<file path="config.mk">
export PLATFORM = ihp-sg13g2
export DESIGN_NAME = t_toggle_pulse_gen
export DESIGN_NICKNAME = d
export VERILOG_FILES = /design/src/rtl/t_toggle_pulse_gen_pkg.sv /design/src/rtl/t_toggle_pulse_gen_sync.sv /design/src/rtl/t_toggle_pulse_gen.sv
export SDC_FILE = /design/constraint.sdc
export NUM_CORES = 1
export LEC_CHECK = 0
export ABC_AREA = 1
export BUFFER_PORTS_ARGS = -buffer_cell sg13g2_buf_4
export CAP_MARGIN = 20
export CORE_AREA = 24 24 87 90
export DETAILED_ROUTE_END_ITERATION = 16
export DIE_AREA = 0 0 111 114
export GPL_ROUTABILITY_DRIVEN = 1
export HOLD_SLACK_MARGIN = 0.02
export PLACE_DENSITY = 0.47
export SYNTH_ARGS = -nofsm -noshare
export SYNTH_HDL_FRONTEND = slang
export SYNTH_HIERARCHICAL = 1
export SYNTH_SLANG_ARGS = --single-unit
export TNS_END_PERCENT = 50
</file>
<file path="constraint.sdc">
create_clock -name clk -period 0.87 [get_ports clk]
set_input_delay 0.2175 -clock clk [delete_from_list [all_inputs] [get_ports clk]]
set_output_delay 0.2175 -clock clk [all_outputs]
set_load 0.005 [all_outputs]
</file>
<file path="src/rtl/t_toggle_pulse_gen_pkg.sv">
// Shared definitions for the push-button toggle pulse generator.
//   - FSM state encoding (2-bit, kept as plain localparams so legacy
//     code comparing raw state values keeps working)
//   - elaboration-time helpers used to size the counters
package t_toggle_pulse_gen_pkg;

    localparam logic [1:0] ST_IDLE        = 2'd0;
    localparam logic [1:0] ST_PRESS_CHK   = 2'd1;
    localparam logic [1:0] ST_HELD        = 2'd2;
    localparam logic [1:0] ST_RELEASE_CHK = 2'd3;

    // Number of bits needed to hold values 0 .. value-1.
    function automatic int clog2(input int value);
        int r;
        r = 0;
        while ((1 << r) < value) r++;
        return r;
    endfunction

    function automatic int max2(input int a, input int b);
        return (a > b) ? a : b;
    endfunction

endpackage

</file>
<file path="src/rtl/t_toggle_pulse_gen_sync.sv">
// bit_sync: multi-flop synchroniser for one asynchronous level.
// Ports:
//   clk    in  1  sampling clock
//   reset  in  1  asynchronous active-low reset, clears the chain to 0
//   d      in  1  asynchronous input level
//   q      out 1  d delayed by STAGES clock edges
module bit_sync #(
    parameter int STAGES = 2
) (
    input  logic clk,
    input  logic reset,
    input  logic d,
    output logic q
);

    logic [STAGES-1:0] sync_q;

    always_ff @(posedge clk or negedge reset) begin
        if (!reset) begin
            sync_q <= '0;
        end else begin
            sync_q <= {sync_q[STAGES-2:0], d};
        end
    end

    assign q = sync_q[STAGES-1];

endmodule

</file>
<file path="src/rtl/t_toggle_pulse_gen.sv">
// t_toggle_pulse_gen: turns a raw, bouncy push-button into clean
// single-cycle toggle requests, with optional auto-repeat while held.
// Ports:
//   clk     in  1  system clock, rising edge
//   reset   in  1  asynchronous active-low reset
//   btn     in  1  raw button level (asynchronous, may bounce)
//   T       out 1  one-cycle toggle request per accepted press / repeat
//   btn_db  out 1  debounced button level
//   busy    out 1  high whenever the FSM is outside IDLE
//
// state          | meaning
// ST_IDLE        | button released and stable
// ST_PRESS_CHK   | synced level went high, counting stable-high samples
// ST_HELD        | press accepted; repeat timer running
// ST_RELEASE_CHK | synced level went low, counting stable-low samples
module t_toggle_pulse_gen
    import t_toggle_pulse_gen_pkg::*;
#(
    parameter int SYNC_STAGES     = 2,
    parameter int DEBOUNCE_CYCLES = 4,
    parameter int REPEAT_EN       = 0,
    parameter int REPEAT_CYCLES   = 8
) (
    input  logic clk,
    input  logic reset,
    input  logic btn,
    output logic T,
    output logic btn_db,
    output logic busy
);

    localparam int CNT_W = clog2(max2(DEBOUNCE_CYCLES, REPEAT_CYCLES) + 1);
    localparam logic [CNT_W-1:0] DB_LAST  = CNT_W'(DEBOUNCE_CYCLES);
    localparam logic [CNT_W-1:0] RPT_LAST = CNT_W'(REPEAT_CYCLES - 1);
    localparam logic [CNT_W-1:0] CNT_ONE  = CNT_W'(1);

    logic             btn_s;
    logic [1:0]       state_q, state_d;
    logic [CNT_W-1:0] cnt_q, cnt_d;
    logic [CNT_W-1:0] rpt_q, rpt_d;
    logic             t_q, t_d;
    logic             db_q, db_d;
    logic             busy_q, busy_d;

    bit_sync #(
        .STAGES (SYNC_STAGES)
    ) u_btn_sync (
        .clk   (clk),
        .reset (reset),
        .d     (btn),
        .q     (btn_s)
    );

    always_comb begin
        state_d = state_q;
        cnt_d   = cnt_q;
        rpt_d   = rpt_q;
        t_d     = 1'b0;
        db_d    = db_q;
        case (state_q)
            ST_IDLE: begin
                cnt_d = '0;
                if (btn_s) begin
                    state_d = ST_PRESS_CHK;
                    cnt_d   = CNT_ONE;
                end
            end
            ST_PRESS_CHK: begin
                if (!btn_s) begin
                    state_d = ST_IDLE;
                    cnt_d   = '0;
                end else if (cnt_q == DB_LAST) begin
                    state_d = ST_HELD;
                    cnt_d   = '0;
                    rpt_d   = '0;
                    t_d     = 1'b1;
                    db_d    = 1'b1;
                end else begin
                    cnt_d = cnt_q + CNT_ONE;
                end
            end
            ST_HELD: begin
                if (!btn_s) begin
                    state_d = ST_RELEASE_CHK;
                    cnt_d   = CNT_ONE;
                end else if (rpt_q == RPT_LAST) begin
                    // Without auto-repeat the timer simply parks at its
                    // terminal value instead of wrapping.
                    if (REPEAT_EN != 0) begin
                        t_d   = 1'b1;
                        rpt_d = '0;
                    end
                end else begin
                    rpt_d = rpt_q + CNT_ONE;
                end
            end
            ST_RELEASE_CHK: begin
                if (btn_s) begin
                    // Release bounce: back to HELD with a fresh repeat period.
                    state_d = ST_HELD;
                    cnt_d   = '0;
                    rpt_d   = '0;
                end else if (cnt_q == DB_LAST) begin
                    state_d = ST_IDLE;
                    cnt_d   = '0;
                    db_d    = 1'b0;
                end else begin
                    cnt_d = cnt_q + CNT_ONE;
                end
            end
            default: begin
                state_d = ST_IDLE;
                cnt_d   = '0;
                rpt_d   = '0;
                db_d    = 1'b0;
            end
        endcase
        busy_d = (state_d != ST_IDLE);
    end

    always_ff @(posedge clk or negedge reset) begin
        if (!reset) begin
            state_q <= ST_IDLE;
            cnt_q   <= '0;
            rpt_q   <= '0;
            t_q     <= 1'b0;
            db_q    <= 1'b0;
            busy_q  <= 1'b0;
        end else begin
            state_q <= state_d;
            cnt_q   <= cnt_d;
            rpt_q   <= rpt_d;
            t_q     <= t_d;
            db_q    <= db_d;
            busy_q  <= busy_d;
        end
    end

    assign T      = t_q;
    assign btn_db = db_q;
    assign busy   = busy_q;

endmodule

</file>
<file path="ihp-sg13g2_excerpts/config.mk">
# From ihp-sg13g2/config.mk (excerpt)
# The design's config.mk overrides what is set with ?=.
export DONT_USE_CELLS += \
sg13g2_lgcp_1 \
sg13g2_sighold \
sg13g2_slgcp_1 \
sg13g2_dfrbp_2
export CORE_MARGIN ?= 17.5
export PLACE_DENSITY ?= 0.65
export MIN_ROUTING_LAYER    ?= Metal2
export MAX_ROUTING_LAYER    ?= Metal5
</file>
<file path="ihp-sg13g2_excerpts/tech.lef">
# From ihp-sg13g2/lef/sg13g2_tech.lef (excerpt)
LAYER Metal2
  TYPE ROUTING ;
  DIRECTION VERTICAL ;
  PITCH 0.48 ;
  WIDTH 0.20 ;
END Metal2
LAYER Metal3
  TYPE ROUTING ;
  DIRECTION HORIZONTAL ;
  PITCH 0.42 ;
  WIDTH 0.20 ;
END Metal3
LAYER Metal4
  TYPE ROUTING ;
  DIRECTION VERTICAL ;
  PITCH 0.48 ;
  WIDTH 0.20 ;
END Metal4
LAYER Metal5
  TYPE ROUTING ;
  DIRECTION HORIZONTAL ;
  PITCH 0.42 ;
  WIDTH 0.20 ;
END Metal5
# From ihp-sg13g2/lef/sg13g2_stdcell.lef (excerpt)
SITE CoreSite
  CLASS CORE ;
  SIZE 0.48 BY 3.78 ;
END CoreSite
</file>
<file path="ihp-sg13g2_excerpts/setRC.tcl">
# From ihp-sg13g2/setRC.tcl (excerpt)
# Resistance in kohm and capacitance in pF, per um of wire. Final timing uses extracted values instead.
set_layer_rc -layer Metal2 -resistance 2.53519E-03 -capacitance 1.69121E-04
set_layer_rc -layer Metal3 -resistance 1.54329E-03 -capacitance 1.82832E-04
set_layer_rc -layer Metal4 -resistance 6.31424E-04 -capacitance 1.66454E-04
set_layer_rc -layer Metal5 -resistance 6.84051E-04 -capacitance 8.57431E-05
set_wire_rc -signal -resistance 2.07259E-03 -capacitance 1.73072E-04
set_wire_rc -clock -resistance 2.48603E-03 -capacitance 1.44812E-04
</file>
<file path="ihp-sg13g2_excerpts/cells.lib">
/* An excerpt, not the whole library; the values are those that the flow read. Cells: for some kinds
   of gate, the type with the most instances after synthesis of run 1. Some cells of the worst setup
   path after synthesis of run 1 are included. Delay tables are given for some arcs of that path.
   Further tables are examples, with their first few index points only. Everything else is left out.
   */
/* ihp-sg13g2/lib/sg13g2_stdcell_typ_1p20V_25C.lib */
library (sg13g2_stdcell_typ_1p20V_25C) {
  delay_model : table_lookup;
  capacitive_load_unit (1,pf);
  leakage_power_unit : "1pW";
  time_unit : "1ns";
  voltage_unit : "1V";
  nom_temperature : 25;
  nom_voltage : 1.2;
  operating_conditions (sg13g2_stdcell_typ_1p20V_25C) {
    process : 1;
    temperature : 25;
    voltage : 1.2;
  }
  lu_table_template (TIMING_DELAY_7x7ds1) {
    variable_1 : input_net_transition;
    variable_2 : total_output_net_capacitance;
  }
  power_lut_template (passive_POWER_7x1ds1) {
    variable_1 : input_transition_time;
  }
  cell (sg13g2_dfrbpq_1) {
    area : 48.9888;
    cell_leakage_power : 510.516;
    pin (Q) {
      direction : "output";
      function : "IQ";
      max_capacitance : 0.3;
    }
    pin (CLK) {
      direction : "input";
      capacitance : 0.00276968;
      internal_power () {
        rise_power (passive_POWER_7x1ds1) {
          index_1 ("0.0186, 0.0966, 0.174");
          values ( \
            "0.0110468, 0.0106605, 0.0106869" \
          );
        }
      }
    }
    pin (D) {
      direction : "input";
      capacitance : 0.00141962;
    }
    pin (RESET_B) {
      direction : "input";
      capacitance : 0.00508666;
    }
    ff (IQ,IQN) {
      clear : "RESET_B'";
      clocked_on : "CLK";
      next_state : "D";
    }
  }
  cell (sg13g2_inv_1) {
    area : 5.4432;
    cell_leakage_power : 63.0032;
    pin (Y) {
      direction : "output";
      function : "!(A)";
      max_capacitance : 0.3;
    }
    pin (A) {
      direction : "input";
      capacitance : 0.00286745;
    }
  }
  cell (sg13g2_inv_2) {
    area : 7.2576;
    pin (Y) {
      direction : "output";
      function : "!(A)";
      max_capacitance : 0.6;
      timing () {
        related_pin : "A";
        timing_sense : negative_unate;
        timing_type : combinational;
        cell_fall (TIMING_DELAY_7x7ds1) {
          index_1 ("0.0186, 0.0966, 0.174, 0.3294, 0.6408, 1.263, 2.5074");
          index_2 ("0.001, 0.0468, 0.078, 0.1296, 0.216, 0.36, 0.6");
          values ( \
            "0.0173028, 0.0716669, 0.106156, 0.163123, 0.258475, 0.417396, 0.68226", \
            "0.0342181, 0.117249, 0.15504, 0.213225, 0.308645, 0.46743, 0.732307", \
            "0.0429622, 0.15119, 0.195612, 0.259395, 0.357625, 0.516723, 0.781222", \
            "0.0539328, 0.201876, 0.259013, 0.336465, 0.4471, 0.613105, 0.878538", \
            "0.0687964, 0.27678, 0.354385, 0.456963, 0.594909, 0.787725, 1.07158", \
            "0.0883517, 0.380479, 0.491683, 0.632519, 0.819937, 1.06572, 1.40555", \
            "0.113438, 0.515765, 0.676644, 0.88139, 1.14059, 1.48104, 1.92428" \
          );
        }
      }
    }
    pin (A) {
      direction : "input";
      capacitance : 0.00567488;
    }
  }
  cell (sg13g2_nand2_1) {
    area : 7.2576;
    cell_leakage_power : 81.2456;
    pin (Y) {
      direction : "output";
      function : "!(A*B)";
      max_capacitance : 0.3;
    }
    pin (A) {
      direction : "input";
      capacitance : 0.00288593;
    }
    pin (B) {
      direction : "input";
      capacitance : 0.00297812;
    }
  }
  cell (sg13g2_nand2_2) {
    area : 10.8864;
    pin (Y) {
      direction : "output";
      function : "!(A*B)";
      max_capacitance : 0.6;
      timing () {
        related_pin : "A";
        timing_sense : negative_unate;
        timing_type : combinational;
        cell_fall (TIMING_DELAY_7x7ds1) {
          index_1 ("0.0186, 0.0966, 0.174, 0.3294, 0.6408, 1.263, 2.5074");
          index_2 ("0.001, 0.0468, 0.078, 0.1296, 0.216, 0.36, 0.6");
          values ( \
            "0.027759, 0.128487, 0.194985, 0.3049, 0.488909, 0.795165, 1.30555", \
            "0.0486642, 0.169885, 0.237191, 0.347275, 0.531201, 0.837848, 1.34838", \
            "0.0604594, 0.205843, 0.277278, 0.388975, 0.572965, 0.879277, 1.39052", \
            "0.0763355, 0.262417, 0.345925, 0.467489, 0.655471, 0.962134, 1.4726", \
            "0.099341, 0.346731, 0.452737, 0.598365, 0.809961, 1.12933, 1.64114", \
            "0.131764, 0.467953, 0.607116, 0.796369, 1.05556, 1.42464, 1.97195", \
            "0.178595, 0.631576, 0.82412, 1.07624, 1.41814, 1.88283, 2.53313" \
          );
        }
      }
    }
    pin (A) {
      direction : "input";
      capacitance : 0.00559162;
    }
    pin (B) {
      direction : "input";
      capacitance : 0.00571313;
    }
  }
  cell (sg13g2_nor2_2) {
    area : 10.8864;
    pin (Y) {
      direction : "output";
      function : "!(A+B)";
      max_capacitance : 0.3;
      timing () {
        related_pin : "B";
        timing_sense : negative_unate;
        timing_type : combinational;
        cell_rise (TIMING_DELAY_7x7ds1) {
          index_1 ("0.0186, 0.0966, 0.174, 0.3294, 0.6408, 1.263, 2.5074");
          index_2 ("0.001, 0.0234, 0.039, 0.0648, 0.108, 0.18, 0.3");
          values ( \
            "0.0310609, 0.0993172, 0.144975, 0.219761, 0.344584, 0.552478, 0.899323", \
            "0.0515849, 0.133242, 0.179925, 0.255235, 0.380412, 0.588677, 0.935714", \
            "0.062146, 0.161613, 0.212425, 0.289809, 0.415365, 0.623506, 0.970105", \
            "0.0767924, 0.204997, 0.266687, 0.354271, 0.486423, 0.696637, 1.04305", \
            "0.0960221, 0.26652, 0.346924, 0.456857, 0.612191, 0.839146, 1.19266", \
            "0.121341, 0.34647, 0.454533, 0.599503, 0.797765, 1.07213, 1.46405", \
            "0.153764, 0.45101, 0.594452, 0.790402, 1.05603, 1.41106, 1.90204" \
          );
        }
      }
    }
    pin (A) {
      direction : "input";
      capacitance : 0.00580332;
    }
    pin (B) {
      direction : "input";
      capacitance : 0.00560432;
    }
  }
  cell (sg13g2_xnor2_1) {
    area : 14.5152;
    cell_leakage_power : 194.767;
    pin (Y) {
      direction : "output";
      function : "!(A^B)";
      max_capacitance : 0.3;
    }
    pin (A) {
      direction : "input";
      capacitance : 0.00562179;
    }
    pin (B) {
      direction : "input";
      capacitance : 0.00508831;
    }
  }
}
</file>
# After elaboration in Yosys (flattened, before gate mapping)
# Index checks and enable logic that the tools add are counted.
dict set report word_totals {
  in_bits 3
  ram_bits 0
  rom_bits 0
  memories 0
  out_inout_bits 3
  elab_cells 41
  ff_bits 11
  latch_bits 0
}
dict set report classes {
  eq_ne 9
  reduce_logical 4
  n_mux 21
  n_addsub 1
  multipliers 0
  shift 0
  div 0
  bitwise_logic 0
  order_cmp 0
}
# op count
set op_table {}
lappend op_table {{two-way mux 4 bit} 4}
lappend op_table {{case mux 4 bit (4 select lines)} 1}
lappend op_table {{two-way mux 2 bit} 6}
lappend op_table {{two-way mux 1 bit} 8}
lappend op_table {{!= test 2 bit (second input constant)} 4}
lappend op_table {{case mux 2 bit (4 select lines)} 1}
lappend op_table {{AND reduction 5 bit} 1}
lappend op_table {{adder 4 x 1 -> 4 bit (second input constant)} 1}
lappend op_table {{== test 2 bit (second input constant)} 2}
lappend op_table {{== test 4 x 3 -> 1 bit (second input constant)} 1}
lappend op_table {{nonzero test 2 bit} 2}
lappend op_table {{== test 2 x 1 -> 1 bit (second input constant)} 1}
lappend op_table {{zero test 2 bit} 1}
lappend op_table {{!= test 2 x 1 -> 1 bit (second input constant)} 1}
lappend op_table {{case mux 1 bit (2 select lines)} 1}

# Logic depth before layout (Yosys ltp)
# Gate-level depths: netlist of run 1.
dict set report logic_depth {
  word_depth 5
  ltp_mapped 7
  mapped_depth_nobuf 7
}

# Cells and area by module
# The synthesis of run 1 kept the hierarchy.
# module area_each_um2 seq_area_each_um2 cells_per_inst instances
set modules_own_cells {}
lappend modules_own_cells {t_toggle_pulse_gen 783.8 440.9 50 1}
lappend modules_own_cells {bit_sync 98.0 98.0 2 1}

# Worst setup path before layout of run 1
# No wires, ideal clock.
dict set report synth_timing {
  path_type {register to register}
  startpoint {reg cnt_q[2]}
  endpoint {reg db_q, in the netlist btn_db}
  setup_ps 116
  path_buffers 0
  stages_incl_launch_ff 7
  arrival_time_ps 554
  period_less_slack_ps 671
  required_time_ps 754
  path_slack_ps 199
  path_cell_list {dfrbpq_1 -> inv_2 -> nor2_2 -> nand3_1 -> inv_2 -> nand2_2 -> nand2_1}
}
dict set report synth_via {
  elab_chain_len 3
  word_cells_on_any_way 4
  classes_between {eq/ne (3); reduce/logical (1)}
}
# item line
set synth_rtl {}
lappend synth_rtl {{start, declared} t_toggle_pulse_gen.sv:39} ;# logic [CNT_W-1:0] cnt_q, cnt_d;
lappend synth_rtl {{start signal, assigned} t_toggle_pulse_gen.sv:131} ;# cnt_q <= cnt_d;
lappend synth_rtl {{== test 4 x 3 -> 1 bit (*)} {t_toggle_pulse_gen.sv:72, t_toggle_pulse_gen.sv:103}}
lappend synth_rtl {{!= test 2 bit (no source line)} n/a}
lappend synth_rtl {{AND reduction 5 bit (no source line) (*)} n/a}
lappend synth_rtl {{end signal, assigned} t_toggle_pulse_gen.sv:127} ;# db_q <= 1'b0;
lappend synth_rtl {{end signal, assigned} t_toggle_pulse_gen.sv:134} ;# db_q <= db_d;
lappend synth_rtl {{end, declared} t_toggle_pulse_gen.sv:42} ;# logic db_q, db_d;
# Every way passes the cells marked *; elsewhere a longest branch is shown, timed or not.
# A chain may end at the register's enable or synchronous reset.

# Final worst setup path of run 1
# Ends and elaborated chain as after synthesis.

# The excerpt's cells in the synthesized netlist of run 1
# cell_type count area_um2
set synth_cell_usage {}
lappend synth_cell_usage {nand2_1 16 116.1}
lappend synth_cell_usage {dfrbpq_1 11 538.9}
lappend synth_cell_usage {inv_1 6 32.7}
lappend synth_cell_usage {xnor2_1 3 43.5}
lappend synth_cell_usage {nor2_2 2 21.8}
lappend synth_cell_usage {inv_2 2 14.5}
lappend synth_cell_usage {nand2_2 1 10.9}
lappend synth_cell_usage {{types not in the excerpt (6)} 11 103.4}
lappend synth_cell_usage {{all cells} 52 881.8}

# Worst setup path after synthesis of run 1, arc by arc
# No wires, ideal clock.
dict set report synth_path_start {
  path_type {register to register}
  launch_clk_at_ns 0.0000
}
# cell_type pins edges input_slew_ns load_cap_pF cell_delay_ns
set synth_arcs {}
lappend synth_arcs {dfrbpq_1 {CLK to Q} {rise to rise} 0.0000 0.0176 0.1957}
lappend synth_arcs {inv_2 {A to Y} {rise to fall} 0.0810 0.0055 0.0384}
lappend synth_arcs {nor2_2 {B to Y} {fall to rise} 0.0254 0.0058 0.0479}
lappend synth_arcs {nand3_1 {A to Y} {rise to fall} 0.0451 0.0144 0.1367}
lappend synth_arcs {inv_2 {A to Y} {fall to rise} 0.1426 0.0087 0.0564}
lappend synth_arcs {nand2_2 {A to Y} {rise to fall} 0.0461 0.0057 0.0461}
lappend synth_arcs {nand2_1 {B to Y} {fall to rise} 0.0347 0.0014 0.0330}
dict set report synth_capture {
  arrival_time_ns 0.5541
  required_time_ns 0.7535
  path_slack_ns 0.1994
}

==> results of run 1 <==
==> worst max-delay path by stage <==
stage | from | to | cells after the start
2_1_floorplan | cnt_q[2]$_DFFE_PN0P_ | btn_db$_DFFE_PN0P_ | 6
6_report | cnt_q[2]$_DFFE_PN0P_ | btn_db$_DFFE_PN0P_ | 7
3_3_place_gp | cnt_q[2]$_DFFE_PN0P_ | state_q[1]$_DFF_PN0_ | 4
4_1_cts | cnt_q[2]$_DFFE_PN0P_ | state_q[1]$_DFF_PN0_ | 4
3_5_place_dp | cnt_q[2]$_DFFE_PN0P_ | state_q[1]$_DFF_PN0_ | 4
5_1_grt | cnt_q[2]$_DFFE_PN0P_ | state_q[1]$_DFF_PN0_ | 5
==> final cells by class <==
class / instances / area share (%)
sequential: 11 / 53.3
multi-input combinational: 33 / 29.3
timing repair buffer: 7 / 9.52
inverter: 8 / 4.67
clock buffer: 3 / 2.69
clock inverter: 1 / 0.539
==> stage by stage <==
| stage | setup WS (ps) | util (%) |
|---|---|---|
| final | 94.3 | 26.6 |
| after detailed placement | 109 | 25.3 |
| after CTS | 82.4 | 26.2 |
| after global routing | 19.2 | 26.6 |
| after floorplan | 199 | - |
| after global placement | 119 | 25.3 |
==> where the power goes <==
group / internal, mW / switching [mW]
combinational: 0.0888 / 0.0857
clock: 0.0726 / 0.113
sequential: 0.794 / 0.0512
==> registers in the layout (all words and copies together) (netlist names) <==
signal,flops
T,1
state_q,2
busy,1
btn_db,1
cnt_q,4
u_btn_sync/sync_q,2
==> metal layers <==
layer / routed length [um] / vias to the layer above
Metal2: 644 / 137
Metal1: - / 189
Metal5: 0 / -
Metal4: 7 / 0
Metal3: 616 / 2
==> critical path, delay by kind of cell (launching register included) <==
kind	cells	cell delay [ps]
buf+inv	3	180
flops	1	240
simple gates	4	220
==> logic make-up after synthesis <==
| kind of cell | Yosys count | share of synthesized area (%) |
|---|---|---|
| flops | 11 | 61.1 |
| compound gates | 2 | 2.06 |
| buf+inv | 8 | 5.35 |
| xor+xnor | 3 | 4.94 |
| simple gates | 28 | 26.5 |
==> placed cells by master (no fill, tap or decap) <==
master / n
buf_2: 4
buf_4: 6
dfrbpq_1: 11
inv_1: 7
inv_2: 2
nand2_1: 16
nand2_2: 1
nand3_1: 4
nand3b_1: 1
nor2_1: 2
nor2_2: 2
nor2b_1: 1
nor2b_2: 1
o21ai_1: 2
xnor2_1: 3
==> repair_timing <==
item                       4_1_cts  5_1_grt
setup buffers                    0        1
gates resized for setup          0        0
setup endpoints to repair        0        4
==> impl_metrics.ini, run 1 <==
[run_status]
outcome = finished clean

[power]
ir_worst_vdd_v = 0.0157
power.density_mw_per_mm2 = 1190
leakage_nw = 178
p_total_mw = 1.21

[sta]
finalSetupTns_ps = 0
fin_crit_ps = 776
timing.hold.ws_ps = 132
rsz0062_at_grt = no
finalClockSkew_ps = 4.48
setup_viol = 0
period_share_pct = 89.2
tightest_slew_ps = 151
fmax_ghz = 1.29
drv_fanout = 0
maxSlewViolCount = 0
slew_headroom_pct = 94.0
hold_viol_final = 0

[worst_hold_path]
hold_path_class = in -> reg
min_from = btn
hold_end = u_btn_sync/sync_q[0]$_DFF_PN0_
whs_path_depth = 1

[clock_tree]
h-tree-depth = 1
cts_root_buf = buf_2
clk_latency_ps = 170
clk_path_buf_depth = 2
clock-sinks = 11
cts-buffers-inserted = 3
cts_tree = built
path_clk_slew_ps = 70
hold_buffers = 0

[die]
die_y_um = 114
die_w_um = 111
start_util_pct = 23.2
row_count = 16
taps = 0
core_mm2 = 0.00380
die_area_mm2 = 0.0127
num_io_pins = 6

[placed_design]
place_area_um2 = 963
gp_congestion = 0.466
io_buffers = 5
dpl.hpwl_um = 966
dp.cells = 58

[global_routing]
top_usage_layer = Metal2
grt_max_degree = 8
grt_overflow = 0
grt_first_pass_wirelength_um = 2090
use_metal3_pct = 2.96
use_metal4_pct = 0
grt_pass1_vias = 334
grtUsagemetal2_pct = 3.66
grt_usage_pct = 1.64
grt_antenna_before_repair = 0

[synth]
avgSynthCellArea_um2 = 17.0
syn_inst = 52
synth_top_area_share_pct = 61.1
synth.distinct_cells = 13
synth.most_common_cell = nand2_1
yosys.area.top_type = dfrbpq_1
ys.warnings.count = 4
synth-seq-cells = 11
synth_common_cells = 16 x nand2_1, 11 x dfrbpq_1, 6 x inv_1
synth_ff_type = dfrbpq_1
syn-cell-area_um2 = 882
synth_nets = 55
ys_seq_area_share_pct = 61.1
synth.area.top_cells = dfrbpq_1 61%, nand2_1 13%, xnor2_1 4.9%

[detailed_routing]
avgViaCountPerCell = 5.21
drt_iter0_markers = 9
wl_um = 1270
dr.pass1.iters = 4
vias = 328
drc = 0
postRouteAntennaNets = 0
wl_per_cell_um = 20.1

[job]
cap_violations = 0

[final_layout]
n_antenna_cell = 0
stdcell_area_mm2 = 0.00101
fin_cells = 63
fill_cells = 266
layout-drive-gt1-share_pct = 25.4
nets = 67
multi_input_area_um2 = 296
seqCellArea_um2 = 539
syn_to_final_growth_pct = 14.6

[critical_path]
cpMaxStageDelayCell = dfrbpq_1
crit_path_start_kind = register
cp_cell_sequence = inv_2, nor2_2, nand3_1, buf_4, inv_2, nand2_2, nand2_1
crit_top_cell = inv_2
crit-reg2reg-launch = cnt_q[2]$_DFFE_PN0P_
r2r_slack_ps = 90
crit_type = reg -> reg
max_stage_delay_ps = 240
r2r_cells = 7
r2r-end = btn_db$_DFFE_PN0P_
worstPathArrival_ps = 830
cp.required_ps = 930
crit_fanout = 4
end_kind = register
Note: power is estimated with default switching activity, not from simulation.
==> run 2: changes to the inputs <==
Clock period 0.87 ns to 0.8 ns, I/O delays scaled along.
==> run 2 against run 1 <==
  * Via count up 4.9%
  * Final area up 1.8%
  * Worst setup slack improved by 4.6 ps
  * Register-to-register slack about the same
  * Hold slack worse by 15 ps
  * Sequential share of layout area decreased by 0.94 points
  * Sequential cell count unchanged
  * Routed wire length fell by 9.5%
  * Sequential power increased by 6.6%
  * Critical path type unchanged
==> impl_metrics.ini, run 2 (synthesis results as in run 1) <==
[final_layout]
top_register = cnt_q
syn_to_final_growth_pct = 16.7
layout-drive-gt1-share_pct = 25.8
nets = 70
final_common_cell = nand2_1
layout_common_cells = 16 x nand2_1, 11 x dfrbpq_1, 7 x inv_1, 6 x buf_2, 5 x buf_4
largest_reg_flops = 4
fill_cells = 270
n_antenna_cell = 0
reg.largest.list = cnt_q: 4 flops, state_q: 2 flops, u_btn_sync/sync_q: 2 flops

[die]
core_mm2 = 0.00380
die_y_um = 114
die_w_um = 111
die_area_mm2 = 0.0127
row_count = 16
taps = 0
num_io_pins = 6
start_util_pct = 23.2

[sta]
setup_viol = 0
slew_headroom_pct = 94.4
rsz0062_at_grt = no
hold_viol_final = 0
maxSlewViolCount = 0
tightest_slew_ps = 140
finalSetupTns_ps = 0
drv_fanout = 0
fin_crit_ps = 701
period_share_pct = 87.6
fmax_ghz = 1.43
finalClockSkew_ps = 3.00
timing.hold.ws_ps = 117

[critical_path]
endpoint = btn_db$_DFFE_PN0P_
crit_fanout = 4
crit_path_start_kind = register
r2r_cells = 6
worstPathArrival_ps = 760
r2r-end = btn_db$_DFFE_PN0P_
crit_path_start = cnt_q[3]$_DFFE_PN0P_
end_kind = register
cp.required_ps = 860
crit_type = reg -> reg
r2r_slack_ps = 100
crit-reg2reg-launch = cnt_q[3]$_DFFE_PN0P_

[global_routing]
grt_antenna_before_repair = 0
grt_overflow = 0
grt_usage_pct = 1.57
grt_first_pass_wirelength_um = 2060
grt_pass1_vias = 366
grt_max_degree = 8

[power]
ir_worst_vdd_v = 0.00567
leakage_nw = 176
power.density_mw_per_mm2 = 1280

[clock_tree]
path_clk_slew_ps = 70
h-tree-depth = 1
clk_path_buf_depth = 2
cts_setup_buffers = 0
hold_buffers = 0
clock-sinks = 11
clk_latency_ps = 160
ctsResizeCount = 0
cts-buffers-inserted = 3
cts_tree = built
cts_root_buf = buf_2

[detailed_routing]
drt_iter0_markers = 24
wl_per_cell_um = 17.4
vias = 344
dr.pass1.iters = 2
wl_um = 1150
drc = 0
postRouteAntennaNets = 0
avgViaCountPerCell = 5.21

[placed_design]
gp_congestion = 0.467
io_buffers = 5
dpl.hpwl_um = 915

[worst_hold_path]
hold_path_class = in -> reg
whs_path_depth = 1

[run_status]
outcome = finished clean

[job]
cap_violations = 0
-- run 2: worst min path at each step --
stage | from | to | slack, ps
6_report | btn | u_btn_sync/sync_q[0]$_DFF_PN0_ | 120
5_1_grt | btn | u_btn_sync/sync_q[0]$_DFF_PN0_ | 100
2_1_floorplan | u_btn_sync/sync_q[0]$_DFF_PN0_ | u_btn_sync/sync_q[1]$_DFF_PN0_ | 180
4_1_cts | btn | u_btn_sync/sync_q[0]$_DFF_PN0_ | 110
3_3_place_gp | u_btn_sync/sync_q[0]$_DFF_PN0_ | u_btn_sync/sync_q[1]$_DFF_PN0_ | 180
3_5_place_dp | u_btn_sync/sync_q[0]$_DFF_PN0_ | u_btn_sync/sync_q[1]$_DFF_PN0_ | 190
-- run 2: per-layer routing --
layer   track usage [%]  wire length, um  up-vias
Metal5                0                0        -
Metal1                -                -      193
Metal4                0                2        0
Metal3             2.90              598        2
Metal2             3.43              547      149
-- run 2: area by class of cell --
class	count	area, um^2	share of cell area, %
repair buffers	10	114	11.1
inverters	8	47.2	4.59
flip-flops and latches	11	539	52.4
clock buffers	3	27.2	2.65
multi-input cells	33	296	28.7
clock inverters	1	5.44	0.529
-- run 2: metrics by stage --
step	utilization (%)	cell area (um^2)	worst slack (ps)	cells	power [mW]
floorplan	-	882	129	52	1.05
global placement	26.1	994	85.7	62	1.15
detailed placement	26.1	994	105	62	1.14
CTS	27.0	1030	82.3	66	1.33
global route	27.1	1030	7.89	66	1.39
finish	27.1	1030	98.9	66	1.32
-- run 2: where the power goes --
| part | switching (mW) | internal [mW] |
|---|---|---|
| clock network | 0.114 | 0.0787 |
| registers | 0.0377 | 0.864 |
| logic | 0.111 | 0.113 |
-- run 2: critical path, stage by stage, from the launching register on --
cell	delay (ps)
dfrbpq_1	220
nor2_2	80
nand3_1	70
buf_2	100
inv_2	40
nand2_2	50
nand2_1	40
==> run 3: changes to the inputs <==
Settings changed: PLACE_DENSITY 0.47 to 0.48.
==> run 3 against run 2 <==
  * Via count up 0.29%
  * Largest power group unchanged
  * Register-to-register slack worse by 30 ps
  * Sequential power up 2%
  * Power up 0.65%
  * Sequential share of layout area down 0.10 points
  * Final area up 0.53%
  * Critical endpoint unchanged
==> impl_metrics.ini, run 3 (synthesis results as in run 1) <==
[run_status]
outcome = finished clean

[critical_path]
worstPathArrival_ps = 780
crit_path_start_kind = register
end_kind = register
crit_type = reg -> reg
crit_fanout = 4
cp.required_ps = 850

[final_layout]
nets = 70
final_common_cell = nand2_1
reg.largest.list = cnt_q: 4 flops, state_q: 2 flops, u_btn_sync/sync_q: 2 flops
fill_cells = 264
top_register = cnt_q
layout-drive-gt1-share_pct = 25.8
stdcell_area_mm2 = 0.00103
syn_to_final_growth_pct = 17.3
largest_reg_flops = 4
n_antenna_cell = 0
final_util_pct = 27.2
layout_common_cells = 16 x nand2_1, 10 x dfrbpq_1, 7 x inv_1, 6 x buf_4

[clock_tree]
clk_path_buf_depth = 2
cts_tree = built
path_clk_slew_ps = 70
cts_root_buf = buf_2
hold_buffers = 0
cts-buffers-inserted = 3
clk_latency_ps = 160
h-tree-depth = 1
clock-sinks = 11

[die]
die_w_um = 111
num_io_pins = 6
die_y_um = 114
row_count = 16
start_util_pct = 23.2
die_area_mm2 = 0.0127
core_mm2 = 0.00380
taps = 0

[job]
cap_violations = 0

[detailed_routing]
vias = 345
postRouteAntennaNets = 0
wl_um = 1260
dr.pass1.iters = 4
drc = 0
drt_iter0_markers = 24
avgViaCountPerCell = 5.23
wl_per_cell_um = 19.2

[sta]
fmax_ghz = 1.37
period_share_pct = 91.0
setup_viol = 0
slew_headroom_pct = 94.5
drv_fanout = 0
maxSlewViolCount = 0
tightest_slew_ps = 138
rsz0062_at_grt = no
hold_viol_final = 0
timing.hold.ws_ps = 117
fin_crit_ps = 728
finalClockSkew_ps = 3.18
post-route-worst-setup-slack_ps = 72.2
finalSetupTns_ps = 0

[global_routing]
grt_overflow = 0
grt_usage_pct = 1.73
grt_pass1_vias = 369
grt_first_pass_wirelength_um = 2240
grt_antenna_before_repair = 0
grt_max_degree = 9

[placed_design]
io_buffers = 5
dpl.hpwl_um = 989
gp_congestion = 0.466
dp_slack_ps = 87.4
place_area_um2 = 1000

[power]
leakage_nw = 176
power.density_mw_per_mm2 = 1280
ir_worst_vdd_v = 0.00968

[worst_hold_path]
hold_path_class = in -> reg
## run 3: cell count changes in the layout (fill, tap and decap cells not counted)
cell and change:
buf_1 +1, buf_2 -2, buf_4 +1, dfrbpq_1 -1, dfrbpq_2 +1
## run 3: area by class of cell
type	count	area [um^2]	area share, %
Clock buffer	3	27.2	2.63
Timing Repair Buffer	10	118	11.4
Clock inverter	1	5.44	0.526
Sequential cell	11	541	52.3
Inverter	8	47.2	4.56
Multi-Input combinational cell	33	296	28.6
## run 3: path summary, 6_finish.rpt
path	slack, ps	end	cells past startpoint	from
worst max register to register	70	btn_db$_DFFE_PN0P_	6	cnt_q[0]$_DFFE_PN0P_
worst min-delay path	120	u_btn_sync/sync_q[0]$_DFF_PN0_	1	btn
min in group asynchronous	220	btn_db$_DFFE_PN0P_	1	reset
max in group asynchronous	420	state_q[1]$_DFF_PN0_	2	reset
worst max-delay path	70	btn_db$_DFFE_PN0P_	6	cnt_q[0]$_DFFE_PN0P_
worst min register to register	200	u_btn_sync/sync_q[1]$_DFF_PN0_	0	u_btn_sync/sync_q[0]$_DFF_PN0_
## run 3: critical path, stage by stage, from the launching register on
cell and delay (ps):
dfrbpq_2 210, nor2_2 80, nand3_1 80, buf_2 100, inv_2 40, nand2_2 50
nand2_1 50
## run 3: through the flow
step | cells | power (mW)
floorplan | 52 | 1.05
global placement | 62 | 1.15
detailed placement | 62 | 1.14
CTS | 66 | 1.33
global route | 66 | 1.40
finish | 66 | 1.33
## run 3: layer usage
metal	vias to the layer above	GRT usage, %	part of all wire [%]	routed length, um
Metal5	-	0	0	0
Metal4	0	0	0	0
Metal3	0	2.81	45	568
Metal2	152	4.32	55	696
Metal1	193	-	-	-
## run 3: what timing repair did
item / CTS / global route
hold endpoints to repair: 0 / 0
setup buffers: 0 / 0
endpoints found under the setup margin: 0 / 1
resized for setup: 0 / 1
## run 3: report_power, final
group,switching [mW],internal (mW),total (mW)
combinational,0.107,0.109,0.216
clock,0.115,0.0788,0.194
sequential,0.0480,0.869,0.917
total,0.271,1.06,1.33
